$ cat src/rtl/alu_shift_pkg.sv
// Shared encodings for the multi-cycle shift/rotate unit.
// Mode codes above SH_ROR are pass-through; this is what is_shift_mode tests for.
package alu_shift_pkg;

   typedef enum logic [2:0] {
      SH_SHL = 3'b000,
      SH_SHR = 3'b001,
      SH_SAR = 3'b010,
      SH_ROL = 3'b011,
      SH_ROR = 3'b100
   } sh_mode_e;

   typedef enum logic [1:0] {
      ST_IDLE  = 2'd0,
      ST_SHIFT = 2'd1,
      ST_DONE  = 2'd2
   } sh_state_e;

   function automatic logic is_shift_mode(input logic [2:0] m);
      return (m <= SH_ROR);
   endfunction

endpackage

$ cat src/rtl/alu_shift_step.sv
// One shift/rotate step of k (0..STEP) bit positions; purely combinational.
// Zero latency, no backpressure; the carry returned is the last bit moved out.
module alu_shift_step
   import alu_shift_pkg::*;
#(
   parameter int WIDTH = 6,
   parameter int STEP  = 1,
   localparam int KW   = $clog2(STEP + 1)
) (
   input  logic [WIDTH-1:0] value_i,
   input  logic [2:0]       mode_i,
   input  logic [KW-1:0]    k_i,
   output logic [WIDTH-1:0] next_o,
   output logic             carry_o
);

   logic signed [WIDTH-1:0] value_s;

   assign value_s = value_i;

   // Unrolled over every legal k so each bit index below is a constant.
   always_comb begin
      next_o  = value_i;
      carry_o = 1'b0;
      for (int j = 1; j <= STEP; j++) begin
         if (int'(k_i) == j) begin
            case (mode_i)
               SH_SHL: begin
                  next_o  = value_i << j;
                  carry_o = value_i[WIDTH-j];
               end
               SH_SHR: begin
                  next_o  = value_i >> j;
                  carry_o = value_i[j-1];
               end
               SH_SAR: begin
                  next_o  = value_s >>> j;
                  carry_o = value_i[j-1];
               end
               SH_ROL: begin
                  next_o  = (value_i << j) | (value_i >> (WIDTH - j));
                  carry_o = value_i[WIDTH-j];
               end
               SH_ROR: begin
                  next_o  = (value_i >> j) | (value_i << (WIDTH - j));
                  carry_o = value_i[j-1];
               end
               default: begin
                  next_o  = value_i;
                  carry_o = 1'b0;
               end
            endcase
         end
      end
   end

endmodule

$ cat src/rtl/alu_shift_seq.sv
// Multi-cycle shift/rotate engine with start/done handshake, STEP bits per cycle.
// Latency ceil(shamt/STEP)+1 cycles; starts are ignored while busy, accepted in IDLE or DONE.
module alu_shift_seq
   import alu_shift_pkg::*;
#(
   parameter int WIDTH   = 6,
   parameter int SHAMT_W = 3,
   parameter int STEP    = 1
) (
   input  logic               clk,
   input  logic               rst,
   input  logic               start_i,
   input  logic [2:0]         mode_i,
   input  logic [WIDTH-1:0]   in_i,
   input  logic [SHAMT_W-1:0] shamt_i,
   output logic               busy_o,
   output logic               done_o,
   output logic [WIDTH-1:0]   out_o,
   output logic               carry_o,
   output logic               zero_o
);

   localparam int KW = $clog2(STEP + 1);

   sh_state_e          state_q, state_d;
   logic [WIDTH-1:0]   out_q, out_d;
   logic               carry_q, carry_d;
   logic               zero_q, zero_d;
   logic [2:0]         mode_q, mode_d;
   logic [SHAMT_W-1:0] rem_q, rem_d;

   logic               accept;
   logic [SHAMT_W-1:0] load_rem;
   logic [KW-1:0]      k;
   logic               last_step;
   logic [WIDTH-1:0]   step_val;
   logic               step_carry;

   assign accept    = start_i && (state_q != ST_SHIFT);
   assign load_rem  = is_shift_mode(mode_i) ? shamt_i : '0;
   assign last_step = (int'(rem_q) <= STEP);

   always_comb begin
      if (int'(rem_q) < STEP) k = KW'(rem_q);
      else                    k = KW'(STEP);
   end

   alu_shift_step #(
      .WIDTH (WIDTH),
      .STEP  (STEP)
   ) u_step (
      .value_i (out_q),
      .mode_i  (mode_q),
      .k_i     (k),
      .next_o  (step_val),
      .carry_o (step_carry)
   );

   always_ff @(posedge clk or posedge rst) begin
      if (rst) state_q <= ST_IDLE;
      else     state_q <= state_d;
   end

   always_comb begin
      state_d = state_q;
      case (state_q)
         ST_IDLE, ST_DONE: begin
            if (start_i) state_d = (load_rem == '0) ? ST_DONE : ST_SHIFT;
            else         state_d = ST_IDLE;
         end
         ST_SHIFT: if (last_step) state_d = ST_DONE;
         default:  state_d = ST_IDLE;
      endcase
   end

   always_comb begin
      busy_o = (state_q == ST_SHIFT);
      done_o = (state_q == ST_DONE);
   end

   // zero only moves when out is loaded, so it stays 0 out of reset.
   always_comb begin
      out_d   = out_q;
      carry_d = carry_q;
      zero_d  = zero_q;
      mode_d  = mode_q;
      rem_d   = rem_q;
      if (accept) begin
         out_d   = in_i;
         carry_d = 1'b0;
         zero_d  = (in_i == '0);
         mode_d  = mode_i;
         rem_d   = load_rem;
      end else if (state_q == ST_SHIFT) begin
         out_d   = step_val;
         carry_d = step_carry;
         zero_d  = (step_val == '0);
         rem_d   = rem_q - SHAMT_W'(k);
      end
   end

   always_ff @(posedge clk or posedge rst) begin
      if (rst) begin
         out_q   <= '0;
         carry_q <= 1'b0;
         zero_q  <= 1'b0;
         mode_q  <= '0;
         rem_q   <= '0;
      end else begin
         out_q   <= out_d;
         carry_q <= carry_d;
         zero_q  <= zero_d;
         mode_q  <= mode_d;
         rem_q   <= rem_d;
      end
   end

   assign out_o   = out_q;
   assign carry_o = carry_q;
   assign zero_o  = zero_q;

endmodule
$ cat config.mk
export PLATFORM = asap7
export DESIGN_NAME = alu_shift_seq
export DESIGN_NICKNAME = d
export VERILOG_FILES = /design/src/rtl/alu_shift_pkg.sv /design/src/rtl/alu_shift_step.sv /design/src/rtl/alu_shift_seq.sv
export SDC_FILE = /design/constraint.sdc
export NUM_CORES = 1
export LEC_CHECK = 0
export ABC_AREA = 1
export BUFFER_PORTS_ARGS = -buffer_cell BUFx2_ASAP7_75t_R
export CORE_MARGIN = 2
export CORE_UTILIZATION = 45
export CORNER = BC
export CTS_BUF_LIST = BUFx8_ASAP7_75t_R BUFx16f_ASAP7_75t_R
export CTS_CLUSTER_DIAMETER = 8
export DETAILED_ROUTE_END_ITERATION = 12
export PLACE_DENSITY = 0.67
export SLEW_MARGIN = 20
export SYNTH_ARGS = -nofsm -noshare
export SYNTH_HDL_FRONTEND = slang
export SYNTH_HIERARCHICAL = 1
export SYNTH_MINIMUM_KEEP_SIZE = 0
export SYNTH_SLANG_ARGS = --single-unit
$ cat constraint.sdc
# times in ps, capacitances in fF
create_clock -name clk -period 520 [get_ports clk]
set_input_delay 52 -clock clk [delete_from_list [all_inputs] [get_ports clk]]
set_output_delay 52 -clock clk [all_outputs]
set_load 0.5 [all_outputs]
After elaboration in Yosys (flattened, before gate mapping)
Cells that the tools add are included.
{"block": "totals", "mem_bits_ro": 0, "latchBits": 0, "output_inout_bits": 10, "wordCells": 48, "ramBits": 0, "n_memories": 0, "reg_bits": 16}
{"block": "op_classes", "magnitude_cmp": 3, "shift": 0, "n_reduce_logical": 10, "n_addsub": 1, "mux": 18, "n_mul": 0, "eq_ne": 8, "div": 0, "bitwise": 2}
{"op": "case mux 6 bit (5 select lines)", "count": 1}
{"op": "2-to-1 mux 6 bit", "count": 3}
{"op": "zero test 6 bit", "count": 2}
{"op": "2-to-1 mux 3 bit", "count": 3}
{"op": "== test 3 x 2 -> 1 bit, second input constant", "count": 2}
{"op": "zero test 3 bit", "count": 2}
{"op": "2-to-1 mux 1 bit", "count": 6}
{"op": "2-to-1 mux 2 bit", "count": 3}
{"op": "OR 5 x 6 -> 6 bit", "count": 1}
{"op": "OR 6 x 1 -> 6 bit", "count": 1}
{"op": "inequality test 2 x 1 -> 1 bit, second input constant", "count": 2}
{"op": "case mux 2 bit (2 select lines)", "count": 1}
{"op": "OR reduction 2 bit", "count": 2}
{"op": "== test 3 x 1 -> 1 bit, second input constant", "count": 1}
{"op": "== test 3 bit, second input constant", "count": 1}
{"op": "<= comparator 3 x 1 -> 1 bit, second input constant", "count": 1}
{"op": "<= comparator 3 bit, second input constant", "count": 1}
{"op": "< comparator 3 x 1 -> 1 bit, second input constant", "count": 1}
{"op": "OR reduction 3 bit", "count": 1}
{"op": "subtractor 3 x 1 -> 3 bit", "count": 1}
{"op": "== test 2 x 1 -> 1 bit, second input constant", "count": 1}
{"op": "== test 2 bit, second input constant", "count": 1}
{"op": "zero test 2 bit", "count": 1}
{"op": "case mux 1 bit (2 select lines)", "count": 1}
{"op": "other kinds (2)", "count": 2}

Depth between registers and ports, before layout
Gate-level depths: netlist of the first run.
{"block": "logic_depth", "depth_word": 6, "ltp_mapped": 10, "ltp_nobuf": 10}

Hierarchy
Netlist of the first run, hierarchy kept.
{"mod": "alu_shift_seq", "area_per_inst_um2": 15.119, "n_inst": 1, "cells_per_inst": 111}
{"mod": "alu_shift_step", "area_per_inst_um2": 4.476, "n_inst": 1, "cells_per_inst": 45}

Least setup slack after synthesis of the first run
No wires, ideal clock.
{"block": "synth_path", "path_type": "reg-to-reg", "from": "register mode_q[1]", "to": "register zero_q (netlist: zero_o)", "synth_period_minus_slack_ps": 212.7, "stages_incl_launch_ff": 11, "arrival_time_ps": 197.7, "slack_ps": 307.3, "n_path_buf": 0, "setup_time_ps": 15.0, "required_time_ps": 505.0, "path_cell_list": "DFFASRHQNx1 -> INVx1 -> NOR2x2 -> OAI21x1 -> INVx5 -> NOR2x1 -> AOI21x1 -> NOR2x1 -> AND3x1 -> AOI21x1 -> NAND2x1"}
{"block": "synth_via", "elab_chain_cells": 6, "word_cells_on_any_way": 10}
{"item": "from (decl)", "line": "alu_shift_seq.sv:29", "source": "logic [2:0] mode_q, mode_d;"}
{"item": "from (signal assigned)", "line": "alu_shift_seq.sv:113", "source": "mode_q <= mode_d;"}
{"item": "== test 3 bit (tied with other cells)", "line": "alu_shift_step.sv:27", "source": "case (mode_i)"}
{"item": "case mux 6 bit (5 select lines) (*)", "line": "alu_shift_step.sv:27"}
{"item": "2-to-1 mux 6 bit (*)", "line": "alu_shift_step.sv:26", "source": "if (int'(k_i) == j) begin"}
{"item": "via step_val[0]", "line": "alu_shift_seq.sv:36", "source": "logic [WIDTH-1:0] step_val;"}
{"item": "zero test 6 bit (*)", "line": "alu_shift_seq.sv:97", "source": "zero_d = (step_val == '0);"}
{"item": "2-to-1 mux 1 bit (*)", "line": "alu_shift_seq.sv:94", "source": "end else if (state_q == ST_SHIFT) begin"}
{"item": "2-to-1 mux 1 bit (*)", "line": "alu_shift_seq.sv:88", "source": "if (accept) begin"}
{"item": "to (signal assigned)", "line": "alu_shift_seq.sv:112", "source": "zero_q <= zero_d;"}
{"item": "to (decl)", "line": "alu_shift_seq.sv:28", "source": "logic zero_q, zero_d;"}
Mark *: on every way through the listed nets, which the timed path passes. The rest lies on a longest branch. The select of a mux whose other input is x is not followed.
A chain may end at the register's enable or synchronous reset.

Worst setup path after layout of the first run
Same ends and word-level chain as after synthesis.

==> results.md, run 1 <==
* Routed Wire Length at 372 um
* Maximum vdd ir drop at 3.76 mV
* Slew margin rel. at 0.689
* RSZ-0062 raised after global routing: no
* CTS tree: built
* Syn. warnings at 33
* Setup Fix Bufs, Post-CTS at 0
* Crit Path Max Fanout at 8
* Slew Limit Fails at 0
* Initial Util at 0.483
* Worst Clk Skew at 1.81 ps
* Crit end category: register
* Post-cts sizing count at 0
* Status: finished, final reports clean
* Slew @ Worst Pin at 99.6 ps
* All-Layer GR Usage at 0.0428
* Port buffer count at 24
* Most common cell after layout, fill and taps aside: BUFx2
* Largest family of logic cells by synthesized area: simple AND/OR/NAND/NOR gates
* Die X-Extent at 10.6 um
* Drt initial violations at 12
* Synthesized-area fraction occupied by and/or/nand/nor cells at 0.318
* Wire per inst at 1.54 um
* Std cell rows at 23
* Residual DRC count at 0
* Global-route wire length before repair at 625 um
* CTS Buf Count at 3
* Main flop type after synthesis: DFFASRHQNx1
* Post-CTS Hold Fix Bufs at 0
* Via/cell ratio at 5.68
* CP Cell Sequence: INVx1, NOR2x2, OAI21x1, INVx5, NOR2x1, AOI21x1, INVx1, AND3x1, AOI21x1, NAND2x1
* Setup TNS at 0 ps
* Ports at 25
* Clock-pin slew on the worst setup and hold paths at 11 ps
* Vias in the first global route at 1333
* Commonest non-fill, non-tap cells in the layout: BUFx2, INVx1, NOR2x1
* Fmax at 4440 MHz
* Async SR Flop Fraction at 1.00
* # nets final at 211
* CP Launch Type: register
* Adder-cell share of the synthesized area at 0
* P&R area growth vs syn at 19.2%
* Worst hold slack at 33.6 ps
* CTS max path bufs at 2
* Multi-input gate area at 11.3 um2
* H-tree depth at 1
* Largest net degree at the start of global routing at 17
* Slowest stage cell, crit path: DFFASRHQNx1
* CP required at 541 ps
* Pwr Total at 410 uW
* Max_cap viols at 0
* Cell variety after synth at 25
* XOR/XNOR share of the synthesized area at 0
* Final Hold Fails at 0
* Leak Pwr at 11.4 nW
* Total grt overflow at 0
* Yosys reg bits at 16
* Post-route ant nets at 0
* Filler instances at 244
* Final min period at 225 ps
* Clk sinks at 16
* Core ar. at 40.6 um2
* Clk Latency, worst-skew pair at 34 ps
* Sequential area share after synthesis at 0.310
* Die height at 10.6 um
* Area of the mapped netlist at 19.6 um2
* Setup violations, final at 0
* Largest stage delay, worst path at 44 ps
* Post-synthesis compound-gate area fraction at 0.260
* Mapped Cells at 156
* Mapped Avg Cell Area at 0.126 um2
* Reg area at 6.07 um2
* Antenna Cells at 0
* Post-placement cell count at 237
* Routability cong. at 0.517
* Full die area at 112 um2
* Share of post-route cells with drive strength above 1 at 0.262
* Setup CP Type: register to register
* CP Data Arrival Time at 246 ps
* Detail Placement HPWL at 313 um
* Min-Delay Path Class: input pin to register
* PD cells at 17600 mW/mm2
* Routed vias at 1368
* Number of detailed-route iterations in the first pass at 3
* Final Cycle Share at 0.433
* Final cell count without fillers at 241
* CTS Root Buffer Type: BUFx8
## metal layers
metal  up-vias  routed length, um  GRT usage  part of all wire
M1         554                  -          -                 -
M2         750                150     0.0924              0.40
M3          52                179     0.0859              0.48
M4          12                 28     0.0198             0.075
M5           0                 12    0.00963             0.032
M6           0                  0          0                 0
M7           -                  0          0                 0
## worst paths after layout
check | start | end | slack (ps) | depth (start not counted)
max | mode_q[1]$_DFFE_PP0P_ | zero_o$_DFFE_PP0P_ | 295 | 10
min | mode_i[2] | mode_q[2]$_DFFE_PP0P_ | 34 | 2
max reg2reg | mode_q[1]$_DFFE_PP0P_ | zero_o$_DFFE_PP0P_ | 295 | 10
min reg2reg | carry_o$_DFFE_PP0P_ | carry_o$_DFFE_PP0P_ | 47 | 2
max in group asynchronous | rst | state_q[0]$_DFFE_PP0P_ | 463 | 2
min in group asynchronous | rst | out_o[3]$_DFFE_PP0P_ | 38 | 2
## power breakdown
| group | leakage [nW] | internal (mW) | switching, mW |
|---|---|---|---|
| Clock | 0.609 | 0.0347 | 0.0162 |
| Combinational | 9.00 | 0.0930 | 0.174 |
| Sequential | 1.81 | 0.0755 | 0.0164 |
| Total | 11.4 | 0.203 | 0.207 |
## stage by stage
stage                util  area [um2]  worst slack, ps
detailed placement  0.558        22.7              295
finish              0.576        23.4              295
global placement    0.558        22.7              300
CTS                 0.576        23.4              294
global route        0.576        23.4              285
floorplan               -        20.3              307
## final cells by class
class	instances	area share
tie	16	0.0300
multi-input combinational	105	0.484
sequential	16	0.260
inverter	30	0.0637
timing repair buffer	24	0.0749
tap	46	0.0574
clock buffer	4	0.0300
## critical path: cells and delay by family (launching register included)
family | cells | cell delay [ps]
AOI/OAI and AO/OA | 3 | 57
buffers and inverters | 3 | 50
DFF | 1 | 44
and+or+nand+nor | 4 | 59
## cells by family after synthesis
kind of cell | count (synthesis)
flops | 16
other cells | 1
buf+inv | 34
compound gates | 44
simple gates | 61
## sequential cells by signal, summed over array words and instances, names as in the netlist
| name | cells |
|---|---|
| out_o | 6 |
| mode_q | 3 |
| rem_q | 3 |
| state_q | 2 |
| carry_o | 1 |
| zero_o | 1 |
## Yosys cell counts (5+ instances only)
master	instances	area share
AND3x1	5	0.022
AO21x1	7	0.031
AOI21x1	16	0.095
DFFASRHQNx1	16	0.31
INVx1	23	0.051
NAND2x1	18	0.080
NAND2x2	6	0.045
NOR2x1	19	0.085
OAI21x1	14	0.083
Note: power is estimated with default switching activity, not from simulation.
==> inputs of run 2 (changes only) <==
clock period = 230 ps   (was 520 ps; I/O delays follow)
==> run 2 against run 1 <==
Total power rose by 130%. Combinational power rose by 140%. Sequential share of layout area fell by 0.59 points. Wire length rose by 3.0%. Register-to-register slack got worse by 280 ps. Critical path type unchanged.
==> results.md, run 2 (synthesized netlist as in run 1, its figures left out) <==
* Status: finished, final reports clean
* CP Launch Type: register
* Clk sinks at 16 (unchanged)
* Max_cap viols at 0 (unchanged)
* Int Pwr at 484 uW (+140%)
* Slew Limit Fails at 0 (unchanged)
* Wire length on M2 at 153 um (+2.0%)
* Residual DRC count at 0 (unchanged)
* Number of detailed-route iterations in the first pass at 3 (unchanged)
* Clk Latency, worst-skew pair at 34 ps (about the same)
* Die height at 10.6 um (unchanged)
* Worst hold slack at 4.30 ps (-29.3 ps)
* Final Cycle Share at 0.938 (+0.505)
* Wire per inst at 1.55 um (+0.46%)
* Critical R2R Capture: out_o[3]$_DFFE_PP0P_
* Commonest non-fill, non-tap cells in the layout: BUFx2, INVx1, NOR2x1
* Critical Path Start: rem_q[0]$_DFFE_PP0P_
* Vias in the first global route at 1367 (+2.6%)
* Setup violations, final at 0 (unchanged)
* Final Hold Fails at 0 (unchanged)
* Antenna Cells at 0 (unchanged)
* Final min period at 216 ps (-9.49 ps)
* Initial Util at 0.483 (unchanged)
* Detail Route M4 WL at 28 um (unchanged)
* Post-route ant nets at 0 (unchanged)
* Min-Delay Path Class: input pin to register
* Core ar. at 40.6 um2 (unchanged)
* CP required at 250 ps (-290 ps)
* Crit end category: register
* Comb power frac at 0.663 (+0.011)
* Worst Hold Depth at 2 (unchanged)
* Global-route wire length before repair at 643 um (+2.9%)
* Std cell rows at 23 (unchanged)
* Crit Path Max Fanout at 8 (unchanged)
* Detail Placement HPWL at 325 um (+3.8%)
* H-tree depth at 1 (unchanged)
* Total grt overflow at 0 (unchanged)
* Drt initial violations at 4 (-8)
* CTS tree: built
* Reg2Reg Depth at 9 (-1)
* CP Cell Sequence: AND2x2, NAND2x1, OAI21x1, INVx5, NOR2x1, AOI21x1, AND3x1, AO21x1, OR2x2
* Setup TNS at 0 ps (unchanged)
* Max reg flops at 6 (unchanged)
* CTS Buf Count at 3 (unchanged)
* Largest stage delay, worst path at 42 ps (-2 ps)
* Clock-pin slew on the worst setup and hold paths at 11 ps (about the same)
* Fmax at 4630 MHz (+4.4%)
* CTS Root Buffer Type: BUFx8
* Routed Wire Length at 383 um (+3.0%)
* CTS max path bufs at 2 (unchanged)
* Sequential share of power at 0.216 (-0.008)
* CP Data Arrival Time at 236 ps (-10 ps)
* Full die area at 112 um2 (unchanged)
* CP Capture Point: out_o[3]$_DFFE_PP0P_
* Routability cong. at 0.542 (+4.8%)
* PD cells at 40100 mW/mm2 (+130%)
* Sw Pwr at 475 uW (+130%)
* M3 wire len at 188 um (+5.0%)
* Pwr Total at 958 uW (+130%)
* Slew margin rel. at 0.687 (-0.00190)
* Reg2Reg Setup Slack at 14 ps (-281 ps)
* Slew @ Worst Pin at 100 ps (+0.607 ps)
* Ports at 25 (unchanged)
* FF-to-FF Start: rem_q[0]$_DFFE_PP0P_
* # nets final at 217 (+2.8%)
* Port buffer count at 24 (unchanged)
* Setup CP Type: register to register
* Maximum vdd ir drop at 9.85 mV (+160%)
* P&R area growth vs syn at 21.9%
* Most common cell after layout, fill and taps aside: BUFx2
* Via/cell ratio at 5.56 (-2.0%)
* Largest net degree at the start of global routing at 17 (unchanged)
* All-Layer GR Usage at 0.0445 (+0.00164)
* RSZ-0062 raised after global routing: no
* Routed vias at 1374 (+0.44%)
* Slowest stage cell, crit path: DFFASRHQNx1
* Worst Clk Skew at 1.37 ps (-0.434 ps)
* Leak Pwr at 11.8 nW (+3.6%)
* Die X-Extent at 10.6 um (unchanged)
* Post-CTS Hold Fix Bufs at 0 (unchanged)
* Switching Fraction at 0.495 (-0.00900)
* Clock share of power at 0.121 (-0.003)
* Share of post-route cells with drive strength above 1 at 0.289 (+0.0270)
## run 2: changes by cell type in the layout (fill, tap and decap cells not counted)
cell,before,now
INVx1,23,22
INVx2,4,5
BUFx3,0,6
## run 2: worst max-delay path, delay by kind of cell, from the launching register on
family / cells / cell delay (ps)
AND/OR/NAND/NOR: 5 / 80
buffers and inverters: 1 / 16
AO/OA/AOI/OAI: 3 / 61
flip-flops: 1 / 42
## run 2: repair_timing
action / 4_1_cts / 5_1_grt
endpoints found under the hold margin: 0 / 0
endpoints found under the setup margin: 0 / 1
setup buffers: 0 / 0
gates resized for setup: 0 / 1
## run 2: worst min-delay path by stage
stage                    from                    end
finish              mode_i[0]  mode_q[0]$_DFFE_PP0P_
global route        mode_i[2]  mode_q[2]$_DFFE_PP0P_
CTS                 mode_i[2]  mode_q[2]$_DFFE_PP0P_
detailed placement    in_i[4]   out_o[4]$_DFFE_PP0P_
global placement    mode_i[2]  mode_q[2]$_DFFE_PP0P_
floorplan             in_i[0]   out_o[0]$_DFFE_PP0P_
## run 2: per-layer routing
metal	track usage	share of wire
M2	0.0928	0.40
M3	0.0915	0.49
M4	0.0205	0.073
M5	0.0107	0.031
M6	0	0
M7	0	0
## run 2: power groups by stage
stage	logic [mW]	clock network, mW	registers [mW]
final	0.636	0.116	0.207
after global routing	0.673	0.120	0.210
after CTS	0.642	0.115	0.207
after detailed placement	0.641	0	0.209
after global placement	0.634	0	0.208
after floorplan	0.549	0	0.207
## run 2: cell type report
type | instances | area, um2
Fill cell | 227 | 16.7
Tie cell | 16 | 0.700
Tap cell | 46 | 1.34
Multi-Input combinational cell | 105 | 11.3
Inverter | 30 | 1.50
Timing Repair Buffer | 30 | 2.27
Sequential cell | 16 | 6.07
Clock buffer | 4 | 0.700
## run 2: per-stage QoR
step	util	cells	setup WS [ps]	area (um2)
floorplan	-	171	17.3	20.3
global placement	0.571	243	13.4	23.2
detailed placement	0.571	243	11.2	23.2
CTS	0.589	247	9.07	23.9
global route	0.589	247	5.48	23.9
finish	0.589	247	14.2	23.9
